### src/rtl/seq_pipe_arb_2stage.sv
// Two-requester round-robin arbiter feeding a two-stage valid/ready pipeline.
// S1 drives the output channel directly; S0 is refilled from the granted requester.
module seq_pipe_arb_2stage #(
    parameter int NBITS = 8
) (
    input  logic             clk,
    input  logic             reset_n,
    input  logic             flush,
    input  logic             in0_val,
    output logic             in0_rdy,
    input  logic [NBITS-1:0] in0_data,
    input  logic             in1_val,
    output logic             in1_rdy,
    input  logic [NBITS-1:0] in1_data,
    output logic             out_val,
    input  logic             out_rdy,
    output logic [NBITS-1:0] out_data,
    output logic             out_tag,
    output logic [1:0]       occupancy
);

    logic             s0_vld_q, s0_vld_d;
    logic             s0_tag_q, s0_tag_d;
    logic [NBITS-1:0] s0_data_q, s0_data_d;
    logic             s1_vld_q, s1_vld_d;
    logic             s1_tag_q, s1_tag_d;
    logic [NBITS-1:0] s1_data_q, s1_data_d;
    logic             ptr_q, ptr_d;

    logic s1_free;
    logic s0_free;
    logic any_req;
    logic gnt;
    logic accept;

    always_comb begin
        s1_free = !s1_vld_q || out_rdy;
        s0_free = !s0_vld_q || s1_free;
        any_req = in0_val || in1_val;
        // Pointer only matters under contention; a lone requester always wins.
        gnt     = (in0_val && in1_val) ? ptr_q : in1_val;
        accept  = any_req && s0_free && !flush;
    end

    // Gating with reset_n keeps both ready lines low while reset is held.
    assign in0_rdy = reset_n && accept && !gnt;
    assign in1_rdy = reset_n && accept && gnt;

    always_comb begin
        s0_vld_d  = s0_vld_q;
        s0_tag_d  = s0_tag_q;
        s0_data_d = s0_data_q;
        s1_vld_d  = s1_vld_q;
        s1_tag_d  = s1_tag_q;
        s1_data_d = s1_data_q;
        ptr_d     = ptr_q;
        if (flush) begin
            s0_vld_d = 1'b0;
            s1_vld_d = 1'b0;
        end else begin
            if (s1_free) begin
                s1_vld_d  = s0_vld_q;
                s1_tag_d  = s0_tag_q;
                s1_data_d = s0_data_q;
            end
            if (s0_free) begin
                s0_vld_d = accept;
                if (accept) begin
                    s0_tag_d  = gnt;
                    s0_data_d = gnt ? in1_data : in0_data;
                end
            end
            if (accept) begin
                ptr_d = !gnt;
            end
        end
    end

    always_ff @(posedge clk or negedge reset_n) begin
        if (!reset_n) begin
            s0_vld_q  <= 1'b0;
            s0_tag_q  <= 1'b0;
            s0_data_q <= '0;
            s1_vld_q  <= 1'b0;
            s1_tag_q  <= 1'b0;
            s1_data_q <= '0;
            ptr_q     <= 1'b0;
        end else begin
            s0_vld_q  <= s0_vld_d;
            s0_tag_q  <= s0_tag_d;
            s0_data_q <= s0_data_d;
            s1_vld_q  <= s1_vld_d;
            s1_tag_q  <= s1_tag_d;
            s1_data_q <= s1_data_d;
            ptr_q     <= ptr_d;
        end
    end

    assign out_val   = s1_vld_q;
    assign out_data  = s1_data_q;
    assign out_tag   = s1_tag_q;
    assign occupancy = {1'b0, s0_vld_q} + {1'b0, s1_vld_q};

endmodule

### config.mk
export PLATFORM = asap7
export DESIGN_NAME = seq_pipe_arb_2stage
export DESIGN_NICKNAME = d
export VERILOG_FILES = /design/src/rtl/seq_pipe_arb_2stage.sv
export SDC_FILE = /design/constraint.sdc
export NUM_CORES = 1
export LEC_CHECK = 0
export BUFFER_PORTS_ARGS = -buffer_cell BUFx2_ASAP7_75t_R
export CAP_MARGIN = 20
export CORE_MARGIN = 1
export CORE_UTILIZATION = 55
export CORNER = BC
export CTS_CLUSTER_SIZE = 12
export DETAILED_ROUTE_END_ITERATION = 16
export PLACE_DENSITY = 0.83
export SYNTH_ARGS = -nofsm -noshare
export SYNTH_HDL_FRONTEND = slang
export SYNTH_SLANG_ARGS = --single-unit
### constraint.sdc
# times in ps, capacitances in fF
create_clock -name clk -period 250 [get_ports clk]
set_clock_uncertainty 5 [all_clocks]
set_input_delay 62.5 -clock clk [delete_from_list [all_inputs] [get_ports clk]]
set_output_delay 62.5 -clock clk [all_outputs]
set_load 10 [all_outputs]
Word level (Yosys, flattened, before mapping)
Cells that the tools add are included.
Widths: inputs -> output; s select.
{ "word_totals": {"register_bits": 21, "input_bits": 22, "elab_cells": 33} }
{ "classes": {"add_sub_neg": 1, "mux": 6, "bitwise": 1, "n_reduce_logical": 18} }
{ "op_table": {"columns": ["cell", "n"], "rows": [
  ["$mux 8", 1],
  ["$logic_and 1x1->1", 6],
  ["$mux 1", 5],
  ["$logic_not 1->1", 4],
  ["$reduce_and 2->1", 2],
  ["$reduce_bool 2->1", 2],
  ["$logic_or 1x1->1", 3],
  ["$reduce_and 3->1", 1],
  ["$add 1x1->2", 1],
  ["$not 1->1", 1]
]} }

Logic depth before layout (Yosys ltp)
Gate-level depths: netlist of run 1.
{ "depth": {"word_depth": 7, "ltp_mapped": 4, "ltp_nobuf": 3} }

Worst setup path after synthesis of run 1
No wires, ideal clock.
{ "synth_timing": {"path_type": "in2out", "startpoint": "in in0_val", "endpoint": "out in1_rdy", "arrival_ps": 166.6, "setup_slack_ps": 15.8, "path_stages": 4, "path_cell_list": "OR2x2 -> BUFx6f -> AND3x1 -> AND4x1"} }
{ "synth_between": {"elab_chain_cells": 5, "elab_cells_between_ends": 7} }
{ "synth_rtl": {"columns": ["item", "line_no", "source"], "rows": [
  ["start, declared", "9", "input logic in0_val,"],
  ["$logic_or 1x1->1", "39", "any_req = in0_val || in1_val;"],
  ["$logic_and 1x1->1 (2 in a row)", "42", "accept = any_req && s0_free && !flush;"],
  ["$logic_and 1x1->1", "47", "assign in1_rdy = reset_n && accept && gnt;"],
  ["$logic_and 1x1->1 *", "47", null],
  ["end, declared", "13", "output logic in1_rdy,"]
]} }
Mark *: on every way between the ends. The rest lies on a longest branch, timed or not.

Final worst setup path of run 1
{ "layout_timing": {"startpoint": "reg s1_vld_q (netlist: out_val)", "endpoint": "out in0_rdy"} }
{ "layout_between": {"elab_chain_cells": 7} }
{ "layout_rtl": {"columns": ["item", "line_no", "source"], "rows": [
  ["start, declared", "25", "logic s1_vld_q, s1_vld_d;"],
  ["start signal, assigned", "92", "s1_vld_q <= s1_vld_d;"],
  ["$logic_not 1->1", "37", "s1_free = !s1_vld_q || out_rdy;"],
  ["$logic_or 1x1->1", "37", null],
  ["$logic_or 1x1->1", "38", "s0_free = !s0_vld_q || s1_free;"],
  ["$logic_and 1x1->1 (2 in a row)", "42", null],
  ["$logic_and 1x1->1 (2 in a row)", "46", "assign in0_rdy = reset_n && accept && !gnt;"],
  ["end, declared", "10", "output logic in0_rdy,"]
]} }
No other way between the ends.

==> results of run 1 <==
-- cells in the mapped netlist --
cell type     n  area, sq um
AND2x2        1       0.0875
AND3x1        9        0.787
AND4x1        1        0.102
AND4x2        1        0.117
AO21x2        1        0.102
AO31x2        8         1.87
AOI21x1       2        0.233
BUFx2         3        0.219
BUFx3         1       0.0875
BUFx6f        2        0.292
DFFASRHQNx1  21         7.96
INVx1        23         1.01
NAND2x1       1       0.0875
NAND3x2       1        0.292
NOR2x1        3        0.262
OA211x2       1        0.117
OA21x2       18         1.84
OA31x2        8         1.75
OR2x2         1       0.0875
OR3x1         9        0.787
OR3x2         1        0.102
TIEHIx1       1       0.0437
XOR2x2        1        0.160
-- cell usage in the layout (no fill, tap or decap), types with 2 or more instances in the layout --
cell type and n:
BUFx2 39, INVx1 23, DFFASRHQNx1 21, TIEHIx1 21
OA21x2 18, BUFx3 10, AND3x1 9, OR3x1 9
AO31x2 8, OA31x2 8, NOR2x1 3, AOI21x1 2
-- layout make-up --
| type | instances | area [sq um] |
|---|---|---|
| Inverter | 23 | 1.01 |
| Sequential cell | 21 | 7.96 |
| Multi-Input combinational cell | 67 | 8.78 |
| Tap cell | 42 | 1.22 |
| Tie cell | 21 | 0.919 |
| Timing Repair Buffer | 45 | 3.43 |
| Fill cell | 178 | 8.85 |
| Clock buffer | 4 | 0.292 |
-- power by group --
| part | total [uW] | leakage, uW | internal [uW] | switching, uW |
|---|---|---|---|---|
| sequential | 143 | 0.00254 | 136 | 7.17 |
| clock | 58.3 | 0.000174 | 21.5 | 36.8 |
| combinational | 158 | 0.00811 | 64.2 | 93.7 |
| total | 359 | 0.0108 | 222 | 138 |
-- metrics by stage --
stage	instance area, sq um	hold WS, ps	std cells	setup WS [ps]
floorplan	19.3	36.7	138	15.8
detailed placement	23.1	38.6	217	15.7
finish	23.6	38.1	223	7.26
CTS	23.6	38.0	223	6.61
global route	23.6	37.3	223	3.98
global placement	23.1	39.1	217	15.7
-- worst register-to-register path: cells and delay by family, from the launching register on --
| family | cells | stage delay (ps) |
|---|---|---|
| buffers and inverters | 1 | 24 |
| and+or+nand+nor | 2 | 61 |
| DFF | 1 | 47 |
| AOI/OAI and AO/OA | 1 | 32 |
-- kinds of logic after synthesis --
kind of cell	Yosys count	share of synthesized area (%)
simple gates	28	14.8
compound gates	38	32.1
flops	21	43.3
buf+inv	29	8.72
xor+xnor	1	0.872
other cells	1	0.238
-- layer usage --
layer  GRT usage [%]  share of wire (%)  vias to the layer above
M7                 0                  0                        -
M2              13.4                 35                      643
M4              3.01                 11                       14
M1                 -                  -                      506
M3              15.4                 50                       62
M6                 0                  0                        0
M5              2.47                3.5                        0
-- flip-flops by register name (all words and copies together) (netlist names) --
name / cells
s0_tag_q: 1
out_val: 1
out_data: 8
s0_data_q: 8
ptr_q: 1
out_tag: 1
s0_vld_q: 1
-- worst paths after layout --
path / from / to / slack (ps) / cells past startpoint
worst min-delay path: reset_n / out_data[0] / 38 / 2
max in group asynchronous: reset_n / s0_data_q[7] / 189 / 2
worst max-delay path: out_val / in0_rdy / 7 / 4
min in group clk: ptr_q / ptr_q / 40 / 1
worst max register to register: out_val / s0_data_q[2] / 68 / 4
worst min register to register: ptr_q / ptr_q / 40 / 1
-- what timing repair did --
item	in CTS	in global routing
endpoints found under the hold margin	0	0
hold buffers	0	0
setup buffers	2	0
endpoints found under the setup margin	2	0
==> out/results.ini, run 1 <==
[detailed_routing]
m4WireLength_um = 36
drtIter0Drc = 19
wl_m2_um = 111
drc = 0
wire_per_inst_um = 1.43
final_antenna_net_count = 0
routed_via_density = 5.49
wl_m3_um = 159
dr.pass1.iters = 2
wl_um = 318
vias = 1225

[cells_and_area]
drive_gt1_share_pct = 50.3
finalNetCount = 204
final_core_util_pct = 72.7
insertedDiodeCount = 0
area_delta_synth_final_pct = 28.4

[worst_setup_path]
critPathTopFamily = flip-flops
crit_slowest_cell = DFFASRHQNx1
critPathLaunchType = flip-flop
cp_max_fo = 2
crit_buf_inv = 1
cp_cell_sequence = OR3x2 > AND3x1 > OA211x2 > BUFx2
critPathKind = reg2out
crit_required_ps = 183
end_kind = primary output
arrival_ps = 175
slowest_delay_ps = 47

[floorplan]
core.rowCount = 21
core_sq_um = 32.5
io_pins = 36
start_util_pct = 56.6
die_w_um = 7.78
fp.dieH_um = 7.78
die_area_sq_um = 60.5

[timing]
period_share_pct = 97.1
fmax_mhz = 4120
tightest_slew_ps = 53.1
tns_ps = 0
rsz0062_at_grt = no
hold_violations = 0
setup-violations-final = 0
maxSlewHeadroom_pct = 83.4
drv_slew = 0
fin_crit_ps = 243

[synthesis]
syn_inst = 118
yosys_warnings = 1
synth_cell_type_count = 23
netlist_area_sq_um = 18.4
ys_ff_latch = 21
seq_area_frac_synth_pct = 43.3
syn_area_per_cell_sq_um = 0.156

[global_routing]
first_global_vias = 1322
grt_max_degree = 22
gr-usage-all-layers_pct = 7.00
grt_overflow = 0
grt_pass1_wl_um = 541

[hold_path]
hold_class = in2async

[clocking]
htreeDepth = 1
worstSkewPairLatency_ps = 34
cts_made_buffers = 3
path_clk_slew_ps = 26
clock-sinks = 21
cts-root-buf = BUFx2
cts_resized = 0
clockBufferDepth = 2
cts_tree = done

[pwr]
leakagePower_uw = 0.0108
fin_total_pwr_uw = 359
power_density_nw_per_um2 = 15200
peakVddDrop_v = 0.00902

[run_status]
status = finished, final reports clean

[placed_design]
dp_hpwl_um = 267
place.gp.congestion = 0.531
io_buffers = 35

[job]
max_cap_violations = 0

Power figures use the tool's default switching activity.
==> inputs of run 2 (changes only) <==
--- a/config.mk
+++ b/config.mk
@@ -7,6 +7,7 @@
 export LEC_CHECK = 0
 export BUFFER_PORTS_ARGS = -buffer_cell BUFx2_ASAP7_75t_R
 export CAP_MARGIN = 20
+export CORE_ASPECT_RATIO = 0.5
 export CORE_MARGIN = 1
 export CORE_UTILIZATION = 55
 export CORNER = BC
==> out/results.ini, run 2 (synthesis gave the netlist of run 1 again) <==
[clocking]
worstSkewPairLatency_ps = 34
postCtsSetupRepairBufs = 2
cts_made_buffers = 3
cts-root-buf = BUFx2
cts-hold-fix-buffers = 0
cts_tree = done
cts_resized = 0
htreeDepth = 1
clockBufferDepth = 2
path_clk_slew_ps = 27
clock-sinks = 21

[global_routing]
grt_overflow = 0
grt_pass1_wl_um = 580
gr-usage-all-layers_pct = 7.62
grt_max_degree = 22
first_global_vias = 1257

[worst_setup_path]
crit_slowest_cell = DFFASRHQNx1
crit_buf_inv = 1
cp_max_fo = 2
arrival_ps = 176
critPathLaunchType = flip-flop
cp_cell_sequence = OR3x2 > AND3x1 > OA211x2 > BUFx2
ff2ff_setup_slack_ps = 68
crit_required_ps = 183
slowest_delay_ps = 47
critPathKind = reg2out
critPathTopFamily = flip-flops
end_kind = primary output

[placed_design]
dp_cells = 203
dp_hpwl_um = 261
pre_cts_ws_ps = 15.4
place.gp.congestion = 0.527
io_buffers = 35

[timing]
period_share_pct = 97.2
drv_slew = 0
fin_crit_ps = 243
worst_slack_ps = 6.92
fmax_mhz = 4110
rsz0062_at_grt = no
maxSlewHeadroom_pct = 83.0
setup-violations-final = 0
hold_violations = 0
tightest_slew_ps = 54.2
tns_ps = 0

[pwr]
power_density_nw_per_um2 = 16500
peakVddDrop_v = 0.00545
leakagePower_uw = 0.0110

[floorplan]
core_sq_um = 30.6
die_area_sq_um = 62.0
core.rowCount = 14
io_pins = 36
fp.dieH_um = 6.09
start_util_pct = 60.0
die_w_um = 10.2

[cells_and_area]
fillers = 170
seq_area_sq_um = 7.96
final_cell_mix = 38 x BUFx2, 23 x INVx1, 21 x DFFASRHQNx1, 21 x TIEHIx1, 18 x OA21x2
layout_commonest_cell = BUFx2
multi_input_area_sq_um = 8.78
fin_cells = 209
insertedDiodeCount = 0
finalNetCount = 204
drive_gt1_share_pct = 50.3
area_delta_synth_final_pct = 27.0

[detailed_routing]
dr.pass1.iters = 4
drtIter0Drc = 16
drc = 0
vias = 1281
final_antenna_net_count = 0
wire_per_inst_um = 1.67
wl_um = 348
routed_via_density = 6.13

[run_status]
status = finished, final reports clean

[job]
max_cap_violations = 0

[hold_path]
hold_class = in2async

==> run 2: cell type report <==
type,count,area share (%)
sequential,21,34.1
tap,28,3.50
inverter,23,4.31
clock buffer,4,1.94
multi-input combinational,67,37.6
tie,21,3.93
timing repair buffer,45,14.7
==> run 2: where the power goes <==
group          total [uW]  internal [uW]  switching (uW)
combinational         160           64.2            96.0
clock                82.5           43.4            39.1
sequential            143            136            7.09
==> run 2: path summary, 6_finish.rpt <==
check,startpoint,endpoint,depth (start not counted)
worst max-delay path,out_val,in0_rdy,4
worst min-delay path,reset_n,s0_data_q[1],2
worst max register to register,out_val,s0_data_q[4],4
worst min register to register,ptr_q,ptr_q,1
max in group asynchronous,reset_n,out_val,2
min in group clk,ptr_q,ptr_q,1
==> run 2: metrics by stage <==
stage | hold slack (ps) | utilization (%) | total power (uW) | area, sq um
floorplan | 36.7 | - | 271 | 19.3
detailed placement | 40.3 | 74.2 | 304 | 22.7
CTS | 37.1 | 76.3 | 386 | 23.4
global route | 35.8 | 76.3 | 396 | 23.4
finish | 35.7 | 76.3 | 386 | 23.4
global placement | 39.2 | 74.2 | 303 | 22.7
==> run 2: per-layer routing <==
layer	vias up	part of all wire, %	wire length [um]	global-route usage [%]
M7	-	0	0	0
M6	0	0	0	0
M5	0	6.3	22	2.97
M4	18	12	42	3.47
M3	76	45	157	15.0
M2	681	36	126	16.0
M1	506	-	-	-
==> inputs of run 3 (changes only) <==
--- a/config.mk
+++ b/config.mk
@@ -5,15 +5,17 @@
 export SDC_FILE = /design/constraint.sdc
 export NUM_CORES = 1
 export LEC_CHECK = 0
+export ABC_AREA = 1
 export BUFFER_PORTS_ARGS = -buffer_cell BUFx2_ASAP7_75t_R
 export CAP_MARGIN = 20
 export CORE_ASPECT_RATIO = 0.5
 export CORE_MARGIN = 1
 export CORE_UTILIZATION = 55
 export CORNER = BC
+export CTS_CLUSTER_DIAMETER = 5
 export CTS_CLUSTER_SIZE = 12
 export DETAILED_ROUTE_END_ITERATION = 16
-export PLACE_DENSITY = 0.83
+export PLACE_DENSITY = 0.82
 export SYNTH_ARGS = -nofsm -noshare
 export SYNTH_HDL_FRONTEND = slang
 export SYNTH_SLANG_ARGS = --single-unit
==> out/results.ini, run 3 <==
[run_status]
status = finished, final reports clean

[worst_setup_path]
cp_max_fo = 4
critPathTopFamily = simple AND/OR/NAND/NOR gates
crit_slowest_cell = DFFASRHQNx1
critPathKind = reg2out
crit_required_ps = 183
r2r_start = out_val
arrival_ps = 176
crit_buf_inv = 1
end_kind = primary output
cp_cell_sequence = NOR2x2 > NAND2x2 > NAND2x2 > NOR3x2 > BUFx2
critPathLaunchType = flip-flop
slowest_delay_ps = 53
crit_top_cell = NAND2x2
rr_worst_depth = 6
ff2ff_setup_slack_ps = 82
r2r_end = s0_tag_q

[synthesis]
syn_area_per_cell_sq_um = 0.135
async_flop_share_pct = 100
synth_cell_type_count = 21
synth.most_common_cell = INVx1
synth_area_leaders = DFFASRHQNx1 40%, OAI21x1 11%, INVx1 8.6%, NOR2x1 8.4%, AOI211x1 7.1%
yosys_warnings = 1
ys_ff_latch = 21
netlist_area_sq_um = 19.8
syn_inst = 147
seq_area_frac_synth_pct = 40.2
synth.largest_area_cell = DFFASRHQNx1
ys_top_cells_by_count = 39 x INVx1, 21 x DFFASRHQNx1, 19 x NOR2x1, 19 x OAI21x1, 11 x AO21x1
synth_top_area_share_pct = 40.2
dominantRegCellSynth = DFFASRHQNx1

[clocking]
path_clk_slew_ps = 28
worstSkewPairLatency_ps = 35
clockBufferDepth = 2
cts_made_buffers = 3
htreeDepth = 1
clock-sinks = 21
cts-hold-fix-buffers = 0
cts-root-buf = BUFx2
cts_tree = done

[global_routing]
grt_overflow = 0
first_global_vias = 1273
gr-usage-all-layers_pct = 6.78
grt_max_degree = 22
grt_pass1_wl_um = 552

[detailed_routing]
wl_m3_um = 133
dr.pass1.iters = 2
final_antenna_net_count = 0
drtIter0Drc = 15
top_layer = M5
wl_m2_um = 129
m4WireLength_um = 43
vias = 1302
drc = 0
routed_via_density = 5.43
wire_per_inst_um = 1.33
wl_um = 318

[cells_and_area]
insertedDiodeCount = 0
finalNetCount = 233
drive_gt1_share_pct = 27.6
fillers = 199
final_core_util_pct = 71.7
final_area_sq_um = 24.5
layout_commonest_cell = INVx1
area_delta_synth_final_pct = 23.6
final_cell_mix = 39 x INVx1, 37 x BUFx2, 21 x DFFASRHQNx1, 21 x TIEHIx1

[timing]
maxSlewHeadroom_pct = 79.7
rsz0062_at_grt = no
tns_ps = 0
period_share_pct = 97.5
hold_violations = 0
setup-violations-final = 0
tightest_slew_ps = 64.9
drv_slew = 0
worst_slack_ps = 6.23
fin_crit_ps = 244
fmax_mhz = 4100

[floorplan]
core_sq_um = 34.1
die_w_um = 10.5
start_util_pct = 58.0
fp.dieH_um = 6.24
die_area_sq_um = 65.5
core.rowCount = 15
io_pins = 36

[pwr]
peakVddDrop_v = 0.00368
clkPwrFrac_pct = 21.4
comb_power_share_pct = 42.8
internal_power_uw = 222
power_density_nw_per_um2 = 15800
p_sw_uw = 163
leakagePower_uw = 0.0101
p_sw_share_pct = 42.4
pwr-share-seq_pct = 35.8

[placed_design]
io_buffers = 35
placed_cell_area_sq_um = 23.7
pre_cts_ws_ps = 12.4
dp_hpwl_um = 261
place.gp.congestion = 0.502

[job]
max_cap_violations = 0

[hold_path]
hold_class = in2async

## run 3: cell count changes in the layout (fill, tap and decap cells not counted), sizes merged, moves of 4 or more
cell,before,now
INV,23,42
OAI21,0,19
NOR2,3,21
OA21,18,0
AO21,1,11
OR3,10,0
AND3,9,0
AO31,8,0
AOI211,0,8
OA31,8,0
AOI21,2,9
NAND2,1,5
## run 3: power groups by stage
stage,Clock [uW],Combinational (uW),Sequential (uW)
after floorplan,0,133,141
after global placement,0,161,141
after detailed placement,0,162,142
after CTS,82.5,164,138
after global routing,85.8,172,139
final,82.6,165,138
## run 3: worst max path at each step
stage,start,to,slack (ps),cells past startpoint
after global routing,out_val,in0_rdy,0.3,5
after global placement,flush,in1_rdy,14,6
after floorplan,in1_val,in1_rdy,13,4
final,out_val,in0_rdy,6,5
after CTS,s0_vld_q,in0_rdy,4,5
after detailed placement,flush,in1_rdy,12,6
## run 3: what timing repair did
item                                    4_1_cts  5_1_grt
gates resized for setup                       0        1
setup buffers                                 1        2
endpoints found under the setup margin        2        2
endpoints found under the hold margin         0        0
## run 3: cells by family after synthesis
logic type      after synthesis  share of synthesized area [%]
compound gates               47                           28.4
xor+xnor                      1                          0.810
buf+inv                      48                           14.9
flops                        21                           40.2
other cells                   1                          0.221
simple gates                 29                           15.5
## run 3: per-stage QoR
stage,hold WS [ps],std cells,total power [uW]
6_report,35.3,240,385
4_1_cts,37.1,238,385
3_3_place_gp,39.7,233,302
5_1_grt,36.5,240,397
2_1_floorplan,38.5,167,274
3_5_place_dp,40.3,233,304
## run 3: cell type report
type	instances	area [sq um]	area share (%)
Sequential cell	21	7.96	32.5
Timing Repair Buffer	45	3.44	14.1
Inverter	42	1.97	8.05
Tap cell	30	0.875	3.58
Clock buffer	4	0.452	1.85
Multi-Input combinational cell	77	8.85	36.2
Tie cell	21	0.919	3.75
## run 3: layer usage
layer	vias to the layer above	global-route usage [%]
M5	0	1.87
M7	-	0
M2	654	15.2
M1	554	-
M3	82	12.7
M4	12	3.45
M6	0	0
